This design was run with a modified .lib file in place of the original IHP SG13G2 PDK's. Gate delays, capacitances and power were changed (see the excerpt below), so these are not the results of the original IHP SG13G2. The PDK's .lef, .gds and wire RC files are unchanged.

`src/rtl/lsu_pkg.sv`:
```
// Shared types and constants for the load/store memory stage.
// Covers FSM states, RISC-V funct3 size codes, fault causes and the byte-mask helper.
package lsu_pkg;

    typedef enum logic [2:0] {
        S_IDLE,
        S_CHECK,
        S_REQ,
        S_WAIT,
        S_DONE
    } lsu_state_e;

    localparam logic [2:0] F3_B   = 3'b000;
    localparam logic [2:0] F3_H   = 3'b001;
    localparam logic [2:0] F3_W   = 3'b010;
    localparam logic [2:0] F3_D   = 3'b011;
    localparam logic [2:0] F3_BU  = 3'b100;
    localparam logic [2:0] F3_HU  = 3'b101;
    localparam logic [2:0] F3_WU  = 3'b110;
    localparam logic [2:0] F3_BAD = 3'b111;

    localparam logic [2:0] CAUSE_NONE       = 3'd0;
    localparam logic [2:0] CAUSE_MISALIGNED = 3'd1;
    localparam logic [2:0] CAUSE_BUS_ERR    = 3'd2;
    localparam logic [2:0] CAUSE_TIMEOUT    = 3'd3;
    localparam logic [2:0] CAUSE_ILLEGAL    = 3'd4;

    // Byte-lane mask for an access size encoded in funct3[1:0].
    function automatic logic [7:0] size_mask(input logic [1:0] size);
        case (size)
            2'b00:   return 8'h01;
            2'b01:   return 8'h03;
            2'b10:   return 8'h0F;
            default: return 8'hFF;
        endcase
    endfunction

endpackage

```
`src/rtl/lsu_extend.sv`:
```
// Selects the addressed bytes of a bus read word and sign/zero-extends them to XLEN.
module lsu_extend
    import lsu_pkg::*;
#(
    parameter int XLEN = 32
) (
    input  logic [XLEN-1:0]              rsp_data,
    input  logic [$clog2(XLEN/8)-1:0]    off,
    input  logic [2:0]                   funct3,
    output logic [XLEN-1:0]              data
);

    logic [XLEN-1:0] shifted;

    always_comb begin
        shifted = rsp_data >> {off, 3'b000};
        data    = '0;
        case (funct3)
            F3_B:    data = XLEN'($signed(shifted[7:0]));
            F3_H:    data = XLEN'($signed(shifted[15:0]));
            F3_W:    data = XLEN'($signed(shifted[31:0]));
            F3_D:    data = shifted;
            F3_BU:   data = XLEN'(shifted[7:0]);
            F3_HU:   data = XLEN'(shifted[15:0]);
            F3_WU:   data = XLEN'(shifted[31:0]);
            default: data = '0;
        endcase
    end

endmodule

```
`src/rtl/lsu_mem_stage.sv`:
```
// Memory-stage load/store unit: checks size/alignment, issues one valid/ready bus
// request with lane-aligned data and strobes, and returns an extended result or fault.
module lsu_mem_stage
    import lsu_pkg::*;
#(
    parameter int XLEN    = 32,
    parameter int ADDR_W  = 32,
    parameter int TIMEOUT = 256
) (
    input  logic                clk,
    input  logic                rst_n,
    input  logic                op_valid,
    input  logic                op_we,
    input  logic [2:0]          op_funct3,
    input  logic [ADDR_W-1:0]   op_addr,
    input  logic [XLEN-1:0]     op_wdata,
    output logic                op_ready,
    output logic                done,
    output logic                fault,
    output logic [2:0]          fault_cause,
    output logic [XLEN-1:0]     load_data,
    output logic                bus_req_valid,
    input  logic                bus_req_ready,
    output logic                bus_req_we,
    output logic [ADDR_W-1:0]   bus_req_addr,
    output logic [XLEN-1:0]     bus_req_wdata,
    output logic [XLEN/8-1:0]   bus_req_strb,
    input  logic                bus_rsp_valid,
    input  logic [XLEN-1:0]     bus_rsp_data,
    input  logic                bus_rsp_err
);

    localparam int STRB_W = XLEN / 8;
    localparam int OFF_W  = $clog2(STRB_W);
    localparam int CNT_W  = (TIMEOUT > 1) ? $clog2(TIMEOUT) : 1;

    if (XLEN != 32 && XLEN != 64) begin : g_xlen_check
        $error("lsu_mem_stage: XLEN must be 32 or 64");
    end

    lsu_state_e          state;
    logic                we_q;
    logic [2:0]          f3_q;
    logic [ADDR_W-1:0]   addr_q;
    logic [XLEN-1:0]     wdata_q;
    logic [CNT_W-1:0]    cnt;

    logic [OFF_W-1:0]    off;
    logic                illegal;
    logic                misaligned;
    logic [STRB_W-1:0]   strb_next;
    logic [XLEN-1:0]     ext_data;

    assign off      = addr_q[OFF_W-1:0];
    assign op_ready = (state == S_IDLE);

    always_comb begin
        illegal = (f3_q == F3_BAD) || (we_q && f3_q[2]) ||
                  ((XLEN == 32) && (f3_q == F3_D || f3_q == F3_WU));
        case (f3_q[1:0])
            2'b01:   misaligned = addr_q[0];
            2'b10:   misaligned = |addr_q[1:0];
            2'b11:   misaligned = |addr_q[2:0];
            default: misaligned = 1'b0;
        endcase
        strb_next = we_q ? (STRB_W'(size_mask(f3_q[1:0])) << off) : {STRB_W{1'b1}};
    end

    lsu_extend #(.XLEN(XLEN)) u_extend (
        .rsp_data (bus_rsp_data),
        .off      (off),
        .funct3   (f3_q),
        .data     (ext_data)
    );

    // A response in the same cycle as the timeout is checked first, so it wins.
    always_ff @(posedge clk or negedge rst_n) begin
        if (!rst_n) begin
            state         <= S_IDLE;
            we_q          <= 1'b0;
            f3_q          <= 3'b000;
            addr_q        <= '0;
            wdata_q       <= '0;
            cnt           <= '0;
            done          <= 1'b0;
            fault         <= 1'b0;
            fault_cause   <= CAUSE_NONE;
            load_data     <= '0;
            bus_req_valid <= 1'b0;
            bus_req_we    <= 1'b0;
            bus_req_addr  <= '0;
            bus_req_wdata <= '0;
            bus_req_strb  <= '0;
        end else begin
            done <= 1'b0;
            case (state)
                S_IDLE: begin
                    if (op_valid) begin
                        we_q    <= op_we;
                        f3_q    <= op_funct3;
                        addr_q  <= op_addr;
                        wdata_q <= op_wdata;
                        state   <= S_CHECK;
                    end
                end
                S_CHECK: begin
                    if (illegal) begin
                        state       <= S_DONE;
                        done        <= 1'b1;
                        fault       <= 1'b1;
                        fault_cause <= CAUSE_ILLEGAL;
                    end else if (misaligned) begin
                        state       <= S_DONE;
                        done        <= 1'b1;
                        fault       <= 1'b1;
                        fault_cause <= CAUSE_MISALIGNED;
                    end else begin
                        state         <= S_REQ;
                        bus_req_valid <= 1'b1;
                        bus_req_we    <= we_q;
                        bus_req_addr  <= {addr_q[ADDR_W-1:OFF_W], {OFF_W{1'b0}}};
                        bus_req_wdata <= wdata_q << {off, 3'b000};
                        bus_req_strb  <= strb_next;
                    end
                end
                S_REQ: begin
                    if (bus_req_ready) begin
                        bus_req_valid <= 1'b0;
                        cnt           <= '0;
                        state         <= S_WAIT;
                    end
                end
                S_WAIT: begin
                    if (bus_rsp_valid) begin
                        state       <= S_DONE;
                        done        <= 1'b1;
                        fault       <= bus_rsp_err;
                        fault_cause <= bus_rsp_err ? CAUSE_BUS_ERR : CAUSE_NONE;
                        if (!bus_rsp_err && !we_q) begin
                            load_data <= ext_data;
                        end
                    end else if (TIMEOUT != 0 && cnt == CNT_W'(TIMEOUT - 1)) begin
                        state       <= S_DONE;
                        done        <= 1'b1;
                        fault       <= 1'b1;
                        fault_cause <= CAUSE_TIMEOUT;
                    end else begin
                        cnt <= cnt + CNT_W'(1);
                    end
                end
                S_DONE: begin
                    state       <= S_IDLE;
                    fault       <= 1'b0;
                    fault_cause <= CAUSE_NONE;
                end
                default: state <= S_IDLE;
            endcase
        end
    end

endmodule

```
`config.mk`:
```
export PLATFORM = ihp-sg13g2
export DESIGN_NAME = lsu_mem_stage
export DESIGN_NICKNAME = d
export VERILOG_FILES = /design/src/rtl/lsu_pkg.sv /design/src/rtl/lsu_extend.sv /design/src/rtl/lsu_mem_stage.sv
export SDC_FILE = /design/constraint.sdc
export NUM_CORES = 1
export LEC_CHECK = 0
export BUFFER_PORTS_ARGS = -buffer_cell sg13g2_buf_4
export CAP_MARGIN = 5
export CORE_MARGIN = 20
export CORE_UTILIZATION = 25
export CTS_BUF_LIST = sg13g2_buf_4 sg13g2_buf_8
export CTS_CLUSTER_DIAMETER = 80
export DETAILED_ROUTE_END_ITERATION = 10
export GPL_ROUTABILITY_DRIVEN = 0
export LIB_FILES = /design/modified/sg13g2_stdcell_typ_1p20V_25C.lib
export PLACE_DENSITY = 0.43
export SYNTH_ARGS = -nofsm -noshare
export SYNTH_HDL_FRONTEND = slang
export SYNTH_SLANG_ARGS = --single-unit
```
`constraint.sdc`:
```
create_clock -name clk -period 0.8 [get_ports clk]
set_input_delay 0.08 -clock clk [delete_from_list [all_inputs] [get_ports clk]]
set_output_delay 0.08 -clock clk [all_outputs]
set_load 0.005 [all_outputs]
```
`ihp-sg13g2_excerpts/config.mk`:
```
# Some lines of ihp-sg13g2/config.mk
# A value set with ?= is a default, which the design's own settings replace.
export DONT_USE_CELLS += \
sg13g2_lgcp_1 \
sg13g2_sighold \
sg13g2_slgcp_1 \
sg13g2_dfrbp_2
export MIN_ROUTING_LAYER    ?= Metal2
export MAX_ROUTING_LAYER    ?= Metal5
```
`ihp-sg13g2_excerpts/tech.lef`:
```
# Some lines of ihp-sg13g2/lef/sg13g2_tech.lef
LAYER Metal1
  TYPE ROUTING ;
  DIRECTION HORIZONTAL ;
  PITCH 0.42 ;
  WIDTH 0.16 ;
END Metal1
LAYER Metal2
  TYPE ROUTING ;
  DIRECTION VERTICAL ;
  PITCH 0.48 ;
  WIDTH 0.20 ;
END Metal2
LAYER Metal3
  TYPE ROUTING ;
  DIRECTION HORIZONTAL ;
  PITCH 0.42 ;
  WIDTH 0.20 ;
END Metal3
LAYER Metal4
  TYPE ROUTING ;
  DIRECTION VERTICAL ;
  PITCH 0.48 ;
  WIDTH 0.20 ;
END Metal4
LAYER Metal5
  TYPE ROUTING ;
  DIRECTION HORIZONTAL ;
  PITCH 0.42 ;
  WIDTH 0.20 ;
END Metal5
# Some lines of ihp-sg13g2/lef/sg13g2_stdcell.lef
SITE CoreSite
  CLASS CORE ;
  SIZE 0.48 BY 3.78 ;
END CoreSite
```
`ihp-sg13g2_excerpts/setRC.tcl`:
```
# Some lines of ihp-sg13g2/setRC.tcl
# Resistance in kohm and capacitance in pF, per um of wire. Final timing uses extracted values instead.
set_layer_rc -layer Metal2 -resistance 2.53519E-03 -capacitance 1.69121E-04
set_layer_rc -layer Metal3 -resistance 1.54329E-03 -capacitance 1.82832E-04
set_layer_rc -layer Metal4 -resistance 6.31424E-04 -capacitance 1.66454E-04
set_layer_rc -layer Metal5 -resistance 6.84051E-04 -capacitance 8.57431E-05
set_wire_rc -signal -resistance 2.07259E-03 -capacitance 1.73072E-04
set_wire_rc -clock -resistance 2.48603E-03 -capacitance 1.44812E-04
```
`ihp-sg13g2_excerpts/modified/cells.lib`:
```
/* modified .lib (not the original values) */
/* An excerpt, not the whole library; the values are the modified ones that the flow read. Cells:
   for some kinds of gate, the type with the most total area after synthesis of the first run. Some
   cells of the worst setup path after layout of the first run are included. Some of that path's
   arcs have their delay table, with only the index points near the path's slews and loads. Further
   tables are examples, with their first few index points only. Other cells, attributes and tables
   are omitted. */
/* /design/modified/sg13g2_stdcell_typ_1p20V_25C.lib (modified) */
library (sg13g2_stdcell_typ_1p20V_25C) {
  delay_model : table_lookup;
  capacitive_load_unit (1,pf);
  leakage_power_unit : "1pW";
  time_unit : "1ns";
  voltage_unit : "1V";
  nom_voltage : 1.2;
  power_lut_template (POWER_7x7ds1) {
    variable_1 : input_transition_time;
    variable_2 : total_output_net_capacitance;
  }
  lu_table_template (TIMING_DELAY_7x7ds1) {
    variable_1 : input_net_transition;
    variable_2 : total_output_net_capacitance;
  }
  power_lut_template (passive_POWER_7x1ds1) {
    variable_1 : input_transition_time;
  }
  cell (sg13g2_a22oi_1) {
    area : 10.8486;
    cell_leakage_power : 59.712;
    pin (Y) {
      direction : "output";
      function : "!((A1*A2)+(B1*B2))";
      max_capacitance : 0.3;
      timing () {
        related_pin : "A1";
        timing_sense : negative_unate;
        timing_type : combinational;
        cell_rise (TIMING_DELAY_7x7ds1) {
          index_1 ("0.0186, 0.0966, 0.174");
          index_2 ("0.001, 0.0234");
          values ( \
            "0.0329859, 0.113185", \
            "0.0500371, 0.133502", \
            "0.0601768, 0.150413" \
          );
        }
      }
    }
    pin (A1) {
      direction : "input";
      capacitance : 0.0037864;
      rise_capacitance : 0.0037583;
      fall_capacitance : 0.00381451;
    }
    pin (A2) {
      direction : "input";
      capacitance : 0.00377674;
      rise_capacitance : 0.00383941;
      fall_capacitance : 0.00371408;
    }
    pin (B1) {
      direction : "input";
      capacitance : 0.0037062;
      rise_capacitance : 0.00387356;
      fall_capacitance : 0.00353885;
    }
    pin (B2) {
      direction : "input";
      capacitance : 0.00367878;
      rise_capacitance : 0.00375612;
      fall_capacitance : 0.00360144;
    }
  }
  cell (sg13g2_and2_1) {
    area : 9.072;
    cell_leakage_power : 70.1811;
    pin (X) {
      direction : "output";
      function : "(A*B)";
      max_capacitance : 0.3;
      timing () {
        related_pin : "A";
        timing_sense : positive_unate;
        timing_type : combinational;
        cell_rise (TIMING_DELAY_7x7ds1) {
          index_1 ("0.0186, 0.0966");
          index_2 ("0.001, 0.0234, 0.039");
          values ( \
            "0.0629826, 0.128328, 0.169846", \
            "0.0935628, 0.159833, 0.201278" \
          );
        }
      }
    }
    pin (A) {
      direction : "input";
      capacitance : 0.00236458;
      rise_capacitance : 0.00236626;
      fall_capacitance : 0.00236289;
    }
    pin (B) {
      direction : "input";
      capacitance : 0.00235859;
      rise_capacitance : 0.00240823;
      fall_capacitance : 0.00230895;
    }
  }
  cell (sg13g2_buf_2) {
    area : 9.072;
    cell_leakage_power : 114.373;
    pin (X) {
      direction : "output";
      function : "A";
      max_capacitance : 0.6;
      timing () {
        related_pin : "A";
        timing_sense : positive_unate;
        timing_type : combinational;
        cell_fall (TIMING_DELAY_7x7ds1) {
          index_1 ("0.0186, 0.0966");
          index_2 ("0.001, 0.0468, 0.078");
          values ( \
            "0.0604372, 0.121342, 0.156129", \
            "0.0963554, 0.158548, 0.193418" \
          );
        }
      }
    }
    pin (A) {
      direction : "input";
      capacitance : 0.00371935;
      rise_capacitance : 0.00378146;
      fall_capacitance : 0.00365724;
    }
  }
  cell (sg13g2_buf_4) {
    area : 14.5152;
    pin (X) {
      direction : "output";
      function : "A";
      max_capacitance : 1.2;
      timing () {
        related_pin : "A";
        timing_sense : positive_unate;
        timing_type : combinational;
        cell_rise (TIMING_DELAY_7x7ds1) {
          index_1 ("0.0186, 0.0966, 0.174");
          index_2 ("0.001, 0.0936");
          values ( \
            "0.0701541, 0.145007", \
            "0.111436, 0.18746", \
            "0.140648, 0.219121" \
          );
        }
      }
    }
    pin (A) {
      direction : "input";
      capacitance : 0.00525705;
      rise_capacitance : 0.00548006;
      fall_capacitance : 0.00503406;
    }
  }
  cell (sg13g2_dfrbpq_1) {
    area : 48.9888;
    cell_leakage_power : 336.941;
    pin (Q) {
      direction : "output";
      function : "IQ";
      max_capacitance : 0.3;
      timing () {
        related_pin : "CLK";
        timing_sense : non_unate;
        timing_type : rising_edge;
        cell_fall (TIMING_DELAY_7x7ds1) {
          index_1 ("0.0186, 0.0966, 0.174");
          index_2 ("0.0234, 0.039, 0.0648");
          values ( \
            "0.110833, 0.129177, 0.159455", \
            "0.130832, 0.14925, 0.179512", \
            "0.144217, 0.162614, 0.192866" \
          );
        }
      }
    }
    pin (CLK) {
      direction : "input";
      capacitance : 0.00296356;
      rise_capacitance : 0.0031772;
      fall_capacitance : 0.0027143;
      internal_power () {
        rise_power (passive_POWER_7x1ds1) {
          index_1 ("0.0186, 0.0966, 0.174");
          values ( \
            "0.0111573, 0.0107671, 0.0107938" \
          );
        }
      }
    }
    pin (D) {
      direction : "input";
      capacitance : 0.00151899;
      rise_capacitance : 0.0015082;
      fall_capacitance : 0.0015298;
    }
    pin (RESET_B) {
      direction : "input";
      capacitance : 0.00544273;
      rise_capacitance : 0.00545335;
      fall_capacitance : 0.00543387;
    }
    ff (IQ,IQN) {
      clear : "RESET_B'";
      clocked_on : "CLK";
      next_state : "D";
    }
  }
  cell (sg13g2_inv_1) {
    area : 5.4432;
    cell_leakage_power : 49.7725;
    pin (Y) {
      direction : "output";
      function : "!(A)";
      max_capacitance : 0.3;
      timing () {
        related_pin : "A";
        timing_sense : negative_unate;
        timing_type : combinational;
        cell_rise (TIMING_DELAY_7x7ds1) {
          index_1 ("0.0186, 0.0966");
          index_2 ("0.001, 0.0234");
          values ( \
            "0.0115162, 0.0475423", \
            "0.0223067, 0.0713322" \
          );
        }
      }
    }
    pin (A) {
      direction : "input";
      capacitance : 0.00286745;
      rise_capacitance : 0.0029192;
      fall_capacitance : 0.00281571;
    }
  }
  cell (sg13g2_mux2_1) {
    area : 18.144;
    cell_leakage_power : 108.389;
    pin (X) {
      direction : "output";
      function : "(!S*A0)+(S*A1)";
      max_capacitance : 0.3;
      timing () {
        related_pin : "A0";
        timing_sense : positive_unate;
        timing_type : combinational;
        cell_rise (TIMING_DELAY_7x7ds1) {
          index_1 ("0.0186, 0.0966");
          index_2 ("0.001, 0.0234");
          values ( \
            "0.0536561, 0.101618", \
            "0.0777754, 0.125964" \
          );
        }
      }
      internal_power () {
        related_pin : "S";
        rise_power (POWER_7x7ds1) {
          index_1 ("0.0186, 0.0966");
          index_2 ("0.001, 0.0234, 0.039");
          values ( \
            "0.00698911, 0.00728217, 0.00730335", \
            "0.00691878, 0.00719698, 0.00724195" \
          );
        }
      }
    }
    pin (A0) {
      direction : "input";
      capacitance : 0.00294738;
      rise_capacitance : 0.00299239;
      fall_capacitance : 0.00290236;
    }
    pin (A1) {
      direction : "input";
      capacitance : 0.00305769;
      rise_capacitance : 0.00310251;
      fall_capacitance : 0.00301286;
    }
    pin (S) {
      direction : "input";
      capacitance : 0.00535333;
      rise_capacitance : 0.00540239;
      fall_capacitance : 0.00530427;
    }
  }
  cell (sg13g2_nand2_1) {
    area : 7.2576;
    cell_leakage_power : 43.0602;
    pin (Y) {
      direction : "output";
      function : "!(A*B)";
      max_capacitance : 0.3;
      timing () {
        related_pin : "A";
        timing_sense : negative_unate;
        timing_type : combinational;
        cell_rise (TIMING_DELAY_7x7ds1) {
          index_1 ("0.0186, 0.0966");
          index_2 ("0.001, 0.0234");
          values ( \
            "0.0131764, 0.050379", \
            "0.0253492, 0.0751175" \
          );
        }
      }
    }
    pin (A) {
      direction : "input";
      capacitance : 0.0032611;
      rise_capacitance : 0.00330823;
      fall_capacitance : 0.00321397;
    }
    pin (B) {
      direction : "input";
      capacitance : 0.00336528;
      rise_capacitance : 0.00349851;
      fall_capacitance : 0.00323203;
    }
  }
  cell (sg13g2_nor2b_1) {
    area : 9.072;
    cell_leakage_power : 82.0625;
    pin (Y) {
      direction : "output";
      function : "!(A+!B_N)";
      max_capacitance : 0.3;
    }
    pin (A) {
      direction : "input";
      capacitance : 0.00356665;
      rise_capacitance : 0.0036568;
      fall_capacitance : 0.00347649;
    }
    pin (B_N) {
      direction : "input";
      capacitance : 0.00276443;
      rise_capacitance : 0.00280128;
      fall_capacitance : 0.0027276;
    }
  }
  cell (sg13g2_nor3_2) {
    area : 16.3296;
    pin (Y) {
      direction : "output";
      function : "!(A+B+C)";
      max_capacitance : 0.6;
      timing () {
        related_pin : "B";
        timing_sense : negative_unate;
        timing_type : combinational;
        cell_rise (TIMING_DELAY_7x7ds1) {
          index_1 ("0.0186, 0.0966");
          index_2 ("0.001, 0.0468");
          values ( \
            "0.0407594, 0.169719", \
            "0.0562235, 0.188047" \
          );
        }
      }
    }
    pin (A) {
      direction : "input";
      capacitance : 0.00702682;
      rise_capacitance : 0.00694657;
      fall_capacitance : 0.00710707;
    }
    pin (B) {
      direction : "input";
      capacitance : 0.0070172;
      rise_capacitance : 0.00701518;
      fall_capacitance : 0.0070192;
    }
    pin (C) {
      direction : "input";
      capacitance : 0.00679766;
      rise_capacitance : 0.00700664;
      fall_capacitance : 0.00658866;
    }
  }
  cell (sg13g2_o21ai_1) {
    area : 9.072;
    cell_leakage_power : 63.32;
    pin (Y) {
      direction : "output";
      function : "!((A1+A2)*B1)";
      max_capacitance : 0.3;
      timing () {
        related_pin : "A1";
        timing_sense : negative_unate;
        timing_type : combinational;
        cell_rise (TIMING_DELAY_7x7ds1) {
          index_1 ("0.0186, 0.0966");
          index_2 ("0.001, 0.0234, 0.039");
          values ( \
            "0.043447, 0.145358, 0.21514", \
            "0.0619764, 0.166421, 0.236387" \
          );
        }
      }
      internal_power () {
        related_pin : "B1";
        rise_power (POWER_7x7ds1) {
          index_1 ("0.0186, 0.0966, 0.174");
          index_2 ("0.001, 0.0234, 0.039");
          values ( \
            "0.00163983, 0.00213711, 0.00212973", \
            "0.00149133, 0.00190857, 0.0019463", \
            "0.0016349, 0.0017685, 0.00190053" \
          );
        }
      }
    }
    pin (A1) {
      direction : "input";
      capacitance : 0.00424815;
      rise_capacitance : 0.00436487;
      fall_capacitance : 0.00413144;
    }
    pin (A2) {
      direction : "input";
      capacitance : 0.00420916;
      rise_capacitance : 0.0044447;
      fall_capacitance : 0.00397361;
    }
    pin (B1) {
      direction : "input";
      capacitance : 0.00404413;
      rise_capacitance : 0.00415752;
      fall_capacitance : 0.00393075;
    }
  }
  cell (sg13g2_or2_1) {
    area : 9.072;
    cell_leakage_power : 51.7028;
    pin (X) {
      direction : "output";
      function : "(A+B)";
      max_capacitance : 0.3;
      timing () {
        related_pin : "A";
        timing_sense : positive_unate;
        timing_type : combinational;
        cell_rise (TIMING_DELAY_7x7ds1) {
          index_1 ("0.0186, 0.0966, 0.174");
          index_2 ("0.001, 0.0234, 0.039");
          values ( \
            "0.032129, 0.0697344, 0.0944912", \
            "0.0533123, 0.091216, 0.116003", \
            "0.0669733, 0.105372, 0.130136" \
          );
        }
      }
    }
    pin (A) {
      direction : "input";
      capacitance : 0.00293781;
      rise_capacitance : 0.00292657;
      fall_capacitance : 0.00294905;
    }
    pin (B) {
      direction : "input";
      capacitance : 0.00273357;
      rise_capacitance : 0.00279526;
      fall_capacitance : 0.00267187;
    }
  }
  cell (sg13g2_tielo) {
    area : 7.2576;
    cell_leakage_power : 34.1303;
    pin (L_LO) {
      direction : "output";
      function : "0";
    }
  }
  cell (sg13g2_xor2_1) {
    area : 14.5152;
    cell_leakage_power : 125.676;
    pin (X) {
      direction : "output";
      function : "(A^B)";
      max_capacitance : 0.3;
      timing () {
        related_pin : "A";
        timing_sense : non_unate;
        timing_type : combinational;
        cell_rise (TIMING_DELAY_7x7ds1) {
          index_1 ("0.0186, 0.0966");
          index_2 ("0.001, 0.0234, 0.039");
          values ( \
            "0.0352357, 0.1144, 0.16862", \
            "0.0524038, 0.13426, 0.188656" \
          );
        }
      }
    }
    pin (A) {
      direction : "input";
      capacitance : 0.00597508;
      rise_capacitance : 0.0060462;
      fall_capacitance : 0.00590396;
    }
    pin (B) {
      direction : "input";
      capacitance : 0.00534103;
      rise_capacitance : 0.00542544;
      fall_capacitance : 0.00525663;
    }
  }
}
```
The following results are with the modified .lib, not the original.
# Cells and area after synthesis of the first run, for the excerpt's cell types
# synth_cells_by_type
cell_type,n,total_area_um2
dfrbpq_1,184,9013.9
mux2_1,135,2449.4
o21ai_1,57,517.1
a22oi_1,43,466.5
nand2_1,51,370.1
and2_1,25,226.8
buf_2,21,190.5
inv_1,34,185.1
buf_4,10,145.2
nor2b_1,14,127.0
or2_1,11,99.8
nor3_2,1,16.3
xor2_1,1,14.5
tielo,1,7.3
types not in the excerpt (18),138,1397.1
total,726,15226.6

# Cell delays on the worst setup path of the routed design of the first run
# With extracted wires. A load is pins plus wire; the timer also models wire resistance, so a delay can differ from the table's value at that load.
# layout_launch
kind,reg2out
launch_clk_at_ns,0.3352
# layout_path_arcs
cell_type,arc,edge_in_out,input_wire_delay_ns,in_slew_ns,fanout,load_pF,cell_delay_ns
dfrbpq_1,CLK -> Q,rise -> fall,0.0000,0.0291,4,0.0234,0.1133
buf_2,A -> X,fall -> fall,0.0003,0.0413,4,0.0206,0.0971
nor3_2,B -> Y,fall -> rise,0.0002,0.0433,2,0.0150,0.0854
buf_4,A -> X,rise -> rise,0.0001,0.0794,1,0.0098,0.1095
# layout_path_end
arrival_ns,0.7412
t_required_ns,0.7200
slack_ns,-0.0212

The following results are with the modified .lib, not the original.
==> flow_summary.ini, run 1 <==
[sta]
slew_headroom = 0.895
fin_skew_ns = 0.0136
fmax_ghz = 1.22
drv_fanout = 1
rsz0062_at_grt = yes
worst_slew_pin_slew_ns = 0.263
period_share = 1.03
finalWorstPathRequiredPeriod_ns = 0.821
setup_slack_ns = -0.0212
hold_violations = 0
setup_tns_ns = -0.107
maxSlewViolCount = 0
setup_viol = 12

[floorplanning]
die_h_um = 287
die_x_um = 287
core_mm2 = 0.0596
taps = 0
core.rowCount = 64
io_pins = 214
start_util = 0.256
fp.dieArea_mm2 = 0.0823

[finish]
drive_gt1_frac = 0.319
multi_input_area_mm2 = 0.00550
antenna_cells = 0
num-fill-cells = 3667
final_nets = 1299
ff_latch_area_mm2 = 0.00902
area_delta_synth_final_pct = 48.8

[detailed_routing]
wl_metal4_mm = 1.02
wl_per_cell_um = 33.5
vias = 6872
ant_nets = 0
wl_metal2_mm = 20.6
routed_via_density = 5.73
routed_wl_mm = 40.1
first_iter_violations = 225
drc_errors = 0
dr.pass1.iters = 4
wl_metal3_mm = 18.5

[power_and_ir_drop]
irDropWorstVdd_mv = 31.3
powerDensity_mw_per_mm2 = 1710
fin_total_pwr_w = 0.0388
p_leak_nw = 1490

[worst_hold_path]
min_path_type = input pin to flop

[setup_path]
arrival_ns = 0.74
worstPathCellList = buf_2 > nor3_2 > buf_4
start_kind = flop
cp-end-kind = primary output
critPathRequiredTime_ns = 0.72
path_max_fanout = 4
cp_slowest_cell = dfrbpq_1
cp_slowest_stage_delay_ns = 0.11
criticalPathCategory = flop to primary output

[cts]
clock_sinks = 184
clk_latency_ns = 0.35
cts-root-buf = buf_8
numCtsBuffers = 49
cts.path.max_buffers = 3
htreeDepth = 5
cts_tree = built
clk_pin_slew_ns = 0.03

[yosys]
ys_seq_area_frac = 0.592
syn_avg_cell_area_um2 = 21.0
yosysUniqueCellTypes = 32
netlist_area_mm2 = 0.0152
yosys_register_bits = 184
synth_ff_type = dfrbpq_1
synth_cells = 726
yosysWarnings = 1

[global_route]
antenna_found_initial = 0
grt_usage = 0.0646
grt_max_degree = 17
metal4_usage = 0.00153
metal2_usage = 0.154
grt_overflow = 0
metal3_usage = 0.108
first_global_vias = 7713
grt_pass1_wl_mm = 59.0
busiest_layer = Metal2

[status]
violations = max-fanout violations, negative setup slack
status = complete, but fails checks

[flow_run]
maxCapViolations = 0

[placed_design]
numPortBuffers = 211
dpl.hpwl_mm = 31.8
preCtsSetupSlack_ns = -0.0900
## cells in the mapped netlist (2+ instances only)
master    number  area share
a21oi_1       43       0.026
and4_1         2      0.0019
nor3_1        13      0.0077
nor2_1        14      0.0067
a21o_1        12       0.010
dfrbpq_1     184        0.59
inv_1         34       0.012
mux2_1       135        0.16
nand2b_1       5      0.0030
and2_1        25       0.015
a22oi_1       43       0.031
buf_1         16      0.0076
nand3b_1       2      0.0017
a221oi_1       2      0.0019
nor2b_2        2      0.0017
nor2b_1       14      0.0083
buf_8          6      0.0093
buf_4         10      0.0095
nand3_1       15      0.0089
o21ai_1       57       0.034
buf_2         21       0.013
or2_1         11      0.0066
nand2_1       51       0.024
## report_power, final
part / internal [W] / switching (W) / total (W)
registers: 0.0183 / 0.00199 / 0.0203
logic: 0.00641 / 0.00581 / 0.0122
clock network: 0.00313 / 0.00315 / 0.00628
## registers in the layout, indices dropped and copies added (netlist names), 4 cells and up
register       count
addr_q            32
bus_req_strb       4
load_data         32
bus_req_addr      30
wdata_q           32
cnt                8
bus_req_wdata     32
## timing repair
| item | in CTS | in global routing |
|---|---|---|
| setup endpoints to repair | 150 | 138 |
| gates resized for setup | 32 | 29 |
| hold endpoints to repair | 102 | 1 |
| hold buffers | 100 | 1 |
| pin swaps | 22 | 3 |
| setup buffers | 10 | 5 |
## placed cells by master (no fill, tap or decap), types with 3 or more instances in the layout
cell / Yosys / layout
nand2_2: 0 / 11
o21ai_1: 57 / 57
nand2_1: 51 / 40
inv_1: 34 / 41
nor2_2: 1 / 3
mux2_1: 135 / 135
nand2b_1: 5 / 4
nor2_1: 14 / 12
buf_1: 16 / 63
or2_1: 11 / 11
a21oi_1: 43 / 42
buf_4: 10 / 232
nor3_1: 13 / 12
dfrbpq_2: 0 / 3
nor2b_1: 14 / 13
dlygate4sd3_1: 0 / 101
a21o_1: 12 / 12
nor2b_2: 2 / 3
buf_16: 0 / 3
dfrbpq_1: 184 / 181
a22oi_1: 43 / 43
buf_8: 6 / 84
nand3_1: 15 / 15
and2_1: 25 / 23
buf_2: 21 / 34
## layer usage
metal | part of all wire | vias to the layer above
Metal1 | - | 3629
Metal2 | 0.51 | 3159
Metal5 | 0.000025 | -
Metal4 | 0.025 | 2
Metal3 | 0.46 | 82
## path summary, 6_finish.rpt
kind | from | cells after the start | end | slack, ns
worst max-delay path | state[2] | 3 | op_ready | -0.02
max in group asynchronous | rst_n | 4 | cnt[4] | 0.30
worst max register to register | state[2] | 6 | load_data[27] | -0.01
worst min-delay path | bus_rsp_valid | 5 | cnt[7] | 0.008
worst min register to register | bus_req_wdata[17] | 2 | bus_req_wdata[17] | 0.16
min in group asynchronous | rst_n | 2 | load_data[17] | 0.06
## metrics by stage
stage                     utilization  hold slack (ns)  cells  instance area [um^2]
final                           0.380          0.00771   1199                 22700
after floorplan                     -            0.131    727                 15200
after global routing            0.380          0.00745   1199                 22700
after CTS                       0.376          0.00358   1195                 22400
after detailed placement        0.325            0.155   1030                 19400
after global placement          0.325            0.151   1029                 19400
## layout make-up
cell class                      count  share of cell area
Inverter                           34             0.00825
Sequential cell                   184               0.398
Clock buffer                       49              0.0510
Clock inverter                      8             0.00192
Multi-Input combinational cell    454               0.243
Timing Repair Buffer              468               0.298
Tie cell                            2            0.000640
## kinds of logic after synthesis
logic type | count (synthesis) | synth area share
other | 1 | 0.000477
xor gates and xnor gates | 1 | 0.000953
muxes | 135 | 0.161
DFF | 184 | 0.592
AOI/OAI and AO/OA | 158 | 0.103
and+or+nand+nor | 160 | 0.0915
buffers and inverters | 87 | 0.0511
## worst max-delay path, delay by kind of cell (launching register included)
| kind | cells | cell delay, ns |
|---|---|---|
| buf+inv | 2 | 0.21 |
| flops | 1 | 0.11 |
| simple gates | 1 | 0.09 |
(Power assumes the default switching activity.)
==> inputs of run 2 (changes only) <==
--- a/constraint.sdc
+++ b/constraint.sdc
@@ -3,2 +3,2 @@
 set_output_delay 0.08 -clock clk [all_outputs]
-set_load 0.005 [all_outputs]
+set_load 0.05 [all_outputs]
The following results are with the modified .lib, not the original.
==> flow_summary.ini, run 2 (same netlist as run 1, synthesis figures left out) <==
[global_route]
first_global_vias = 7616
grt_usage = 0.0643
grt_pass1_wl_mm = 58.9
antenna_found_initial = 0
grt_max_degree = 17
grt_overflow = 0

[status]
violations = max-fanout violations, negative setup slack
status = complete, but fails checks

[setup_path]
r2r-start = state[2]
path_max_fanout = 8
criticalPathCategory = flop to flop
critPathLaunch = state[2]
critPathRequiredTime_ns = 1.07
cp-end-kind = flop
start_kind = flop
arrival_ns = 1.11

[detailed_routing]
ant_nets = 0
routed_via_density = 5.71
wl_per_cell_um = 34.1
routed_wl_mm = 40.7
first_iter_violations = 288
drc_errors = 0
vias = 6817
dr.pass1.iters = 4

[sta]
hold_violations = 0
maxSlewViolCount = 0
whs_ns = 0.0332
fmax_ghz = 1.19
worst_slew_pin_slew_ns = 0.251
fin_skew_ns = 0.00939
finalWorstPathRequiredPeriod_ns = 0.839
rsz0062_at_grt = yes
setup_slack_ns = -0.0392
setup_viol = 65
slew_headroom = 0.900
period_share = 1.05
drv_fanout = 1

[power_and_ir_drop]
powerDensity_mw_per_mm2 = 1870
p_leak_nw = 1480
irDropWorstVdd_mv = 24.3

[finish]
final_nets = 1294
final_common_cell = buf_4
drive_gt1_frac = 0.318
area_delta_synth_final_pct = 51.4
layout_common_cells = 230 x buf_4, 178 x dfrbpq_1, 135 x mux2_1, 101 x dlygate4sd3_1, 86 x buf_8
antenna_cells = 0
fin_area_mm2 = 0.0231

[placed_design]
place_area_mm2 = 0.0195
numPortBuffers = 211
dpl.hpwl_mm = 31.6

[worst_hold_path]
min_from = bus_rsp_valid
min_path_type = input pin to flop

[cts]
cts_tree = built
htreeDepth = 5
clock_sinks = 184
cts.path.max_buffers = 3
numCtsBuffers = 49
cts-root-buf = buf_8
clk_pin_slew_ns = 0.03
clk_latency_ns = 0.34

[floorplanning]
core_mm2 = 0.0596
start_util = 0.256
die_h_um = 287
io_pins = 214
core.rowCount = 64
fp.dieArea_mm2 = 0.0823
die_x_um = 287
taps = 0

[flow_run]
maxCapViolations = 0
run 2: cell types whose count changed in the layout (fill, tap and decap cells not counted), sizes merged:
cell | before | now
buf | 416 | 411
run 2: area by class of cell:
| type | instances | area (um^2) |
|---|---|---|
| Fill cell | 3658 | 36500 |
| Sequential cell | 184 | 9020 |
| Timing Repair Buffer | 463 | 7120 |
| Multi-Input combinational cell | 454 | 5510 |
| Clock buffer | 49 | 1160 |
| Inverter | 34 | 187 |
| Clock inverter | 8 | 43.5 |
| Tie cell | 2 | 14.5 |
run 2: layer usage:
metal / up-vias / routed length [um] / GRT usage
Metal1: 3610 / - / -
Metal2: 3163 / 21500 / 0.154
Metal3: 44 / 18600 / 0.107
Metal4: 0 / 609 / 0.000578
Metal5: - / 0 / 0
run 2: power breakdown:
group          total [W]  switching (W)  internal (W)
sequential        0.0203        0.00200        0.0183
combinational     0.0164        0.00958       0.00680
clock            0.00637        0.00323       0.00313
total             0.0431         0.0148        0.0283
run 2: final timing paths:
check | endpoint | slack (ns) | cells past startpoint
max | bus_req_wdata[30] | -0.04 | 7
min in group asynchronous | bus_req_wdata[12] | 0.39 | 3
max reg2reg | bus_req_wdata[30] | -0.04 | 7
max in group asynchronous | bus_req_addr[26] | 0.08 | 4
min reg2reg | bus_req_strb[0] | 0.15 | 2
min | cnt[7] | 0.03 | 5
run 2: what timing repair did:
action | 4_1_cts | 5_1_grt
hold buffers | 100 | 1
setup endpoints to repair | 47 | 106
pin swaps | 4 | 20
resized for setup | 28 | 36
endpoints found under the hold margin | 102 | 4
setup buffers | 8 | 6
run 2: worst max-delay path, cell delays in order (launching register included):
cell      delay (ns)
dfrbpq_2        0.11
buf_8           0.07
nor2b_2         0.04
and2_2          0.13
nor2b_2         0.09
buf_8           0.13
buf_16          0.10
mux2_1          0.11
run 2: per-stage QoR:
step	TNS, ns	utilization	setup slack [ns]	power (W)	cells
finish	-1.21	0.387	-0.0392	0.0431	1194
global route	-7.62	0.387	-0.0993	0.0454	1194
CTS	-0.327	0.379	-0.0608	0.0430	1187
detailed placement	-0.740	0.327	-0.0394	0.0358	1022
global placement	-0.340	0.327	-0.0265	0.0358	1022
floorplan	-0.700	-	-0.0175	0.0297	727
==> inputs of run 3 (changes only) <==
- ABC_AREA: not set -> 1
- PLACE_DENSITY: 0.43 -> 0.42
The following results are with the modified .lib, not the original.
==> flow_summary.ini, run 3 <==
[sta]
setup_viol = 6
period_share = 1.02
setup_slack_ns = -0.0130
whs_ns = 0.0500
fin_skew_ns = 0.00541
setup_tns_ns = -0.0409
finalWorstPathRequiredPeriod_ns = 0.813
worst_slew_pin_slew_ns = 0.254
rsz0062_at_grt = yes
slew_headroom = 0.899
maxSlewViolCount = 0
fmax_ghz = 1.23
hold_violations = 0
drv_fanout = 1

[setup_path]
cp-end-kind = flop
cp_slowest_cell = nor3_1
critPathRequiredTime_ns = 1.07
r2r_cells = 8
start_kind = flop
arrival_ns = 1.09
worstPathCellList = nor3_1 > nand3_1 > buf_8 > buf_8 > inv_2 > buf_2 > nand3_1 > o21ai_1
criticalPathCategory = flop to flop
cp_slowest_stage_delay_ns = 0.12
r2r-start = state[2]
worst_r2r_endpoint = bus_req_wdata[11]
rrSetupSlack_ns = -0.01
path_max_fanout = 6

[yosys]
netlist_area_mm2 = 0.0160
netlist.area_leader.share = 0.562
synth_ff_type = dfrbpq_1
synth-xor-area-share = 0
muxShareOfSynthArea = 0.0339
yosysUniqueCellTypes = 26
synthTopCellsByArea = dfrbpq_1 56%, nand2_1 6.5%, o21ai_1 6.3%
synth_cells = 986
syn_avg_cell_area_um2 = 16.3
ys_seq_area_frac = 0.562
synth_comb_area_leader = simple AND/OR/NAND/NOR gates
yosys.cell_count.top_type = dfrbpq_1
yosys-top-cells-count = 184 x dfrbpq_1, 144 x nand2_1, 120 x inv_1, 112 x o21ai_1, 106 x nor2_1
yosys.area_share.simple = 0.177
synth_compound_area_frac = 0.131
synth_top_area_cell = dfrbpq_1
yosys_register_bits = 184
yosysWarnings = 1

[finish]
area_delta_synth_final_pct = 48.1
final_nets = 1580
drive_gt1_frac = 0.290
num-fill-cells = 4035
layout_common_cells = 239 x buf_4, 181 x dfrbpq_1, 141 x nand2_1, 125 x inv_1, 112 x o21ai_1
final_common_cell = buf_4
finish.utilization = 0.376
fin_area_mm2 = 0.0238
antenna_cells = 0

[cts]
cts.path.max_buffers = 3
cts-root-buf = buf_8
numCtsBuffers = 49
clk_latency_ns = 0.34
htreeDepth = 5
clk_pin_slew_ns = 0.03
clock_sinks = 184
cts_tree = built

[placed_design]
numPortBuffers = 211
place_area_mm2 = 0.0203
dpl.hpwl_mm = 35.0

[worst_hold_path]
min_path_type = input pin to flop
worstHoldPathCells = 8
min_from = bus_rsp_data[15]
holdPathEnd = load_data[15]

[detailed_routing]
wl_metal2_mm = 23.3
wl_per_cell_um = 29.4
first_iter_violations = 311
routed_wl_mm = 43.6
routed_via_density = 5.37
wl_metal4_um = 688
drc_errors = 0
vias = 7950
dr.pass1.iters = 4
ant_nets = 0
wl_metal3_mm = 19.6

[floorplanning]
taps = 0
core.rowCount = 66
die_h_um = 293
die_x_um = 293
start_util = 0.254
core_mm2 = 0.0631
fp.dieArea_mm2 = 0.0861
io_pins = 214

[power_and_ir_drop]
powerDensity_mw_per_mm2 = 1800
p_leak_nw = 1570
power_frac_seq = 0.465
pwr-share-comb = 0.388
clockPowerShare = 0.147
p_int_w = 0.0272
swShare = 0.366
p_sw_w = 0.0157
irDropWorstVdd_mv = 40.2

[status]
status = complete, but fails checks
violations = max-fanout violations, negative setup slack

[global_route]
first_global_vias = 8689
grt_pass1_wl_mm = 64.1
antenna_found_initial = 0
grt_max_degree = 17
grt_overflow = 0
grt_usage = 0.0662

[flow_run]
maxCapViolations = 0
## run 3: how the worst max path moves through the flow
stage	start	end	slack (ns)
after detailed placement	addr_q[0]	bus_req_wdata[24]	-0.17
after global placement	addr_q[0]	load_data[19]	-0.04
after CTS	state[1]	op_ready	-0.05
after global routing	state[0]	load_data[27]	-0.08
final	state[2]	bus_req_wdata[11]	-0.01
after floorplan	state[1]	addr_q[10]	0.06
## run 3: power groups by stage
stage / sequential, W / clock, W / combinational, W
6_report: 0.0199 / 0.00631 / 0.0166
4_1_cts: 0.0200 / 0.00650 / 0.0167
3_5_place_dp: 0.0200 / 0 / 0.0162
2_1_floorplan: 0.0233 / 0 / 0.00632
3_3_place_gp: 0.0201 / 0 / 0.0162
5_1_grt: 0.0203 / 0.00689 / 0.0182
## run 3: logic make-up (layout without fill, tap and decap cells)
family,count (synthesis),count (layout)
compound gates,224,224
buf+inv,188,681
flops,184,184
mux,30,30
other cells,1,2
simple gates,359,359
## run 3: per-stage QoR
stage | cells | total power, W | setup WS, ns
after floorplan | 987 | 0.0296 | 0.0561
after global placement | 1314 | 0.0362 | -0.0367
after detailed placement | 1315 | 0.0363 | -0.171
after CTS | 1477 | 0.0432 | -0.0494
after global routing | 1480 | 0.0454 | -0.0808
final | 1480 | 0.0429 | -0.0130
## run 3: per-layer routing
metal   GRT usage  up-vias  part of all wire
Metal1          -     4324                 -
Metal2      0.161     3566              0.54
Metal3      0.109       60              0.45
Metal4          0        0             0.016
Metal5          0        -                 0
## run 3: critical path: cells and delay by family, from the launching register on
family	cells	cell delay, ns
simple gates	3	0.28
compound gates	1	0.03
buf+inv	4	0.33
flops	1	0.11
## run 3: final cells by class
class | instances | area [um^2] | area share
inverter | 126 | 733 | 0.0309
clock buffer | 49 | 1160 | 0.0486
timing repair buffer | 498 | 7220 | 0.304
sequential | 184 | 9020 | 0.380
clock inverter | 8 | 43.5 | 0.00183
tie | 2 | 14.5 | 0.000611
multi-input combinational | 613 | 5570 | 0.234
## run 3: timing repair
item,4_1_cts,5_1_grt
endpoints found under the setup margin,42,144
gates resized for setup,24,55
setup buffers,3,5
hold buffers,102,0
gates cloned,0,0
pin swaps,5,16
endpoints found under the hold margin,100,0
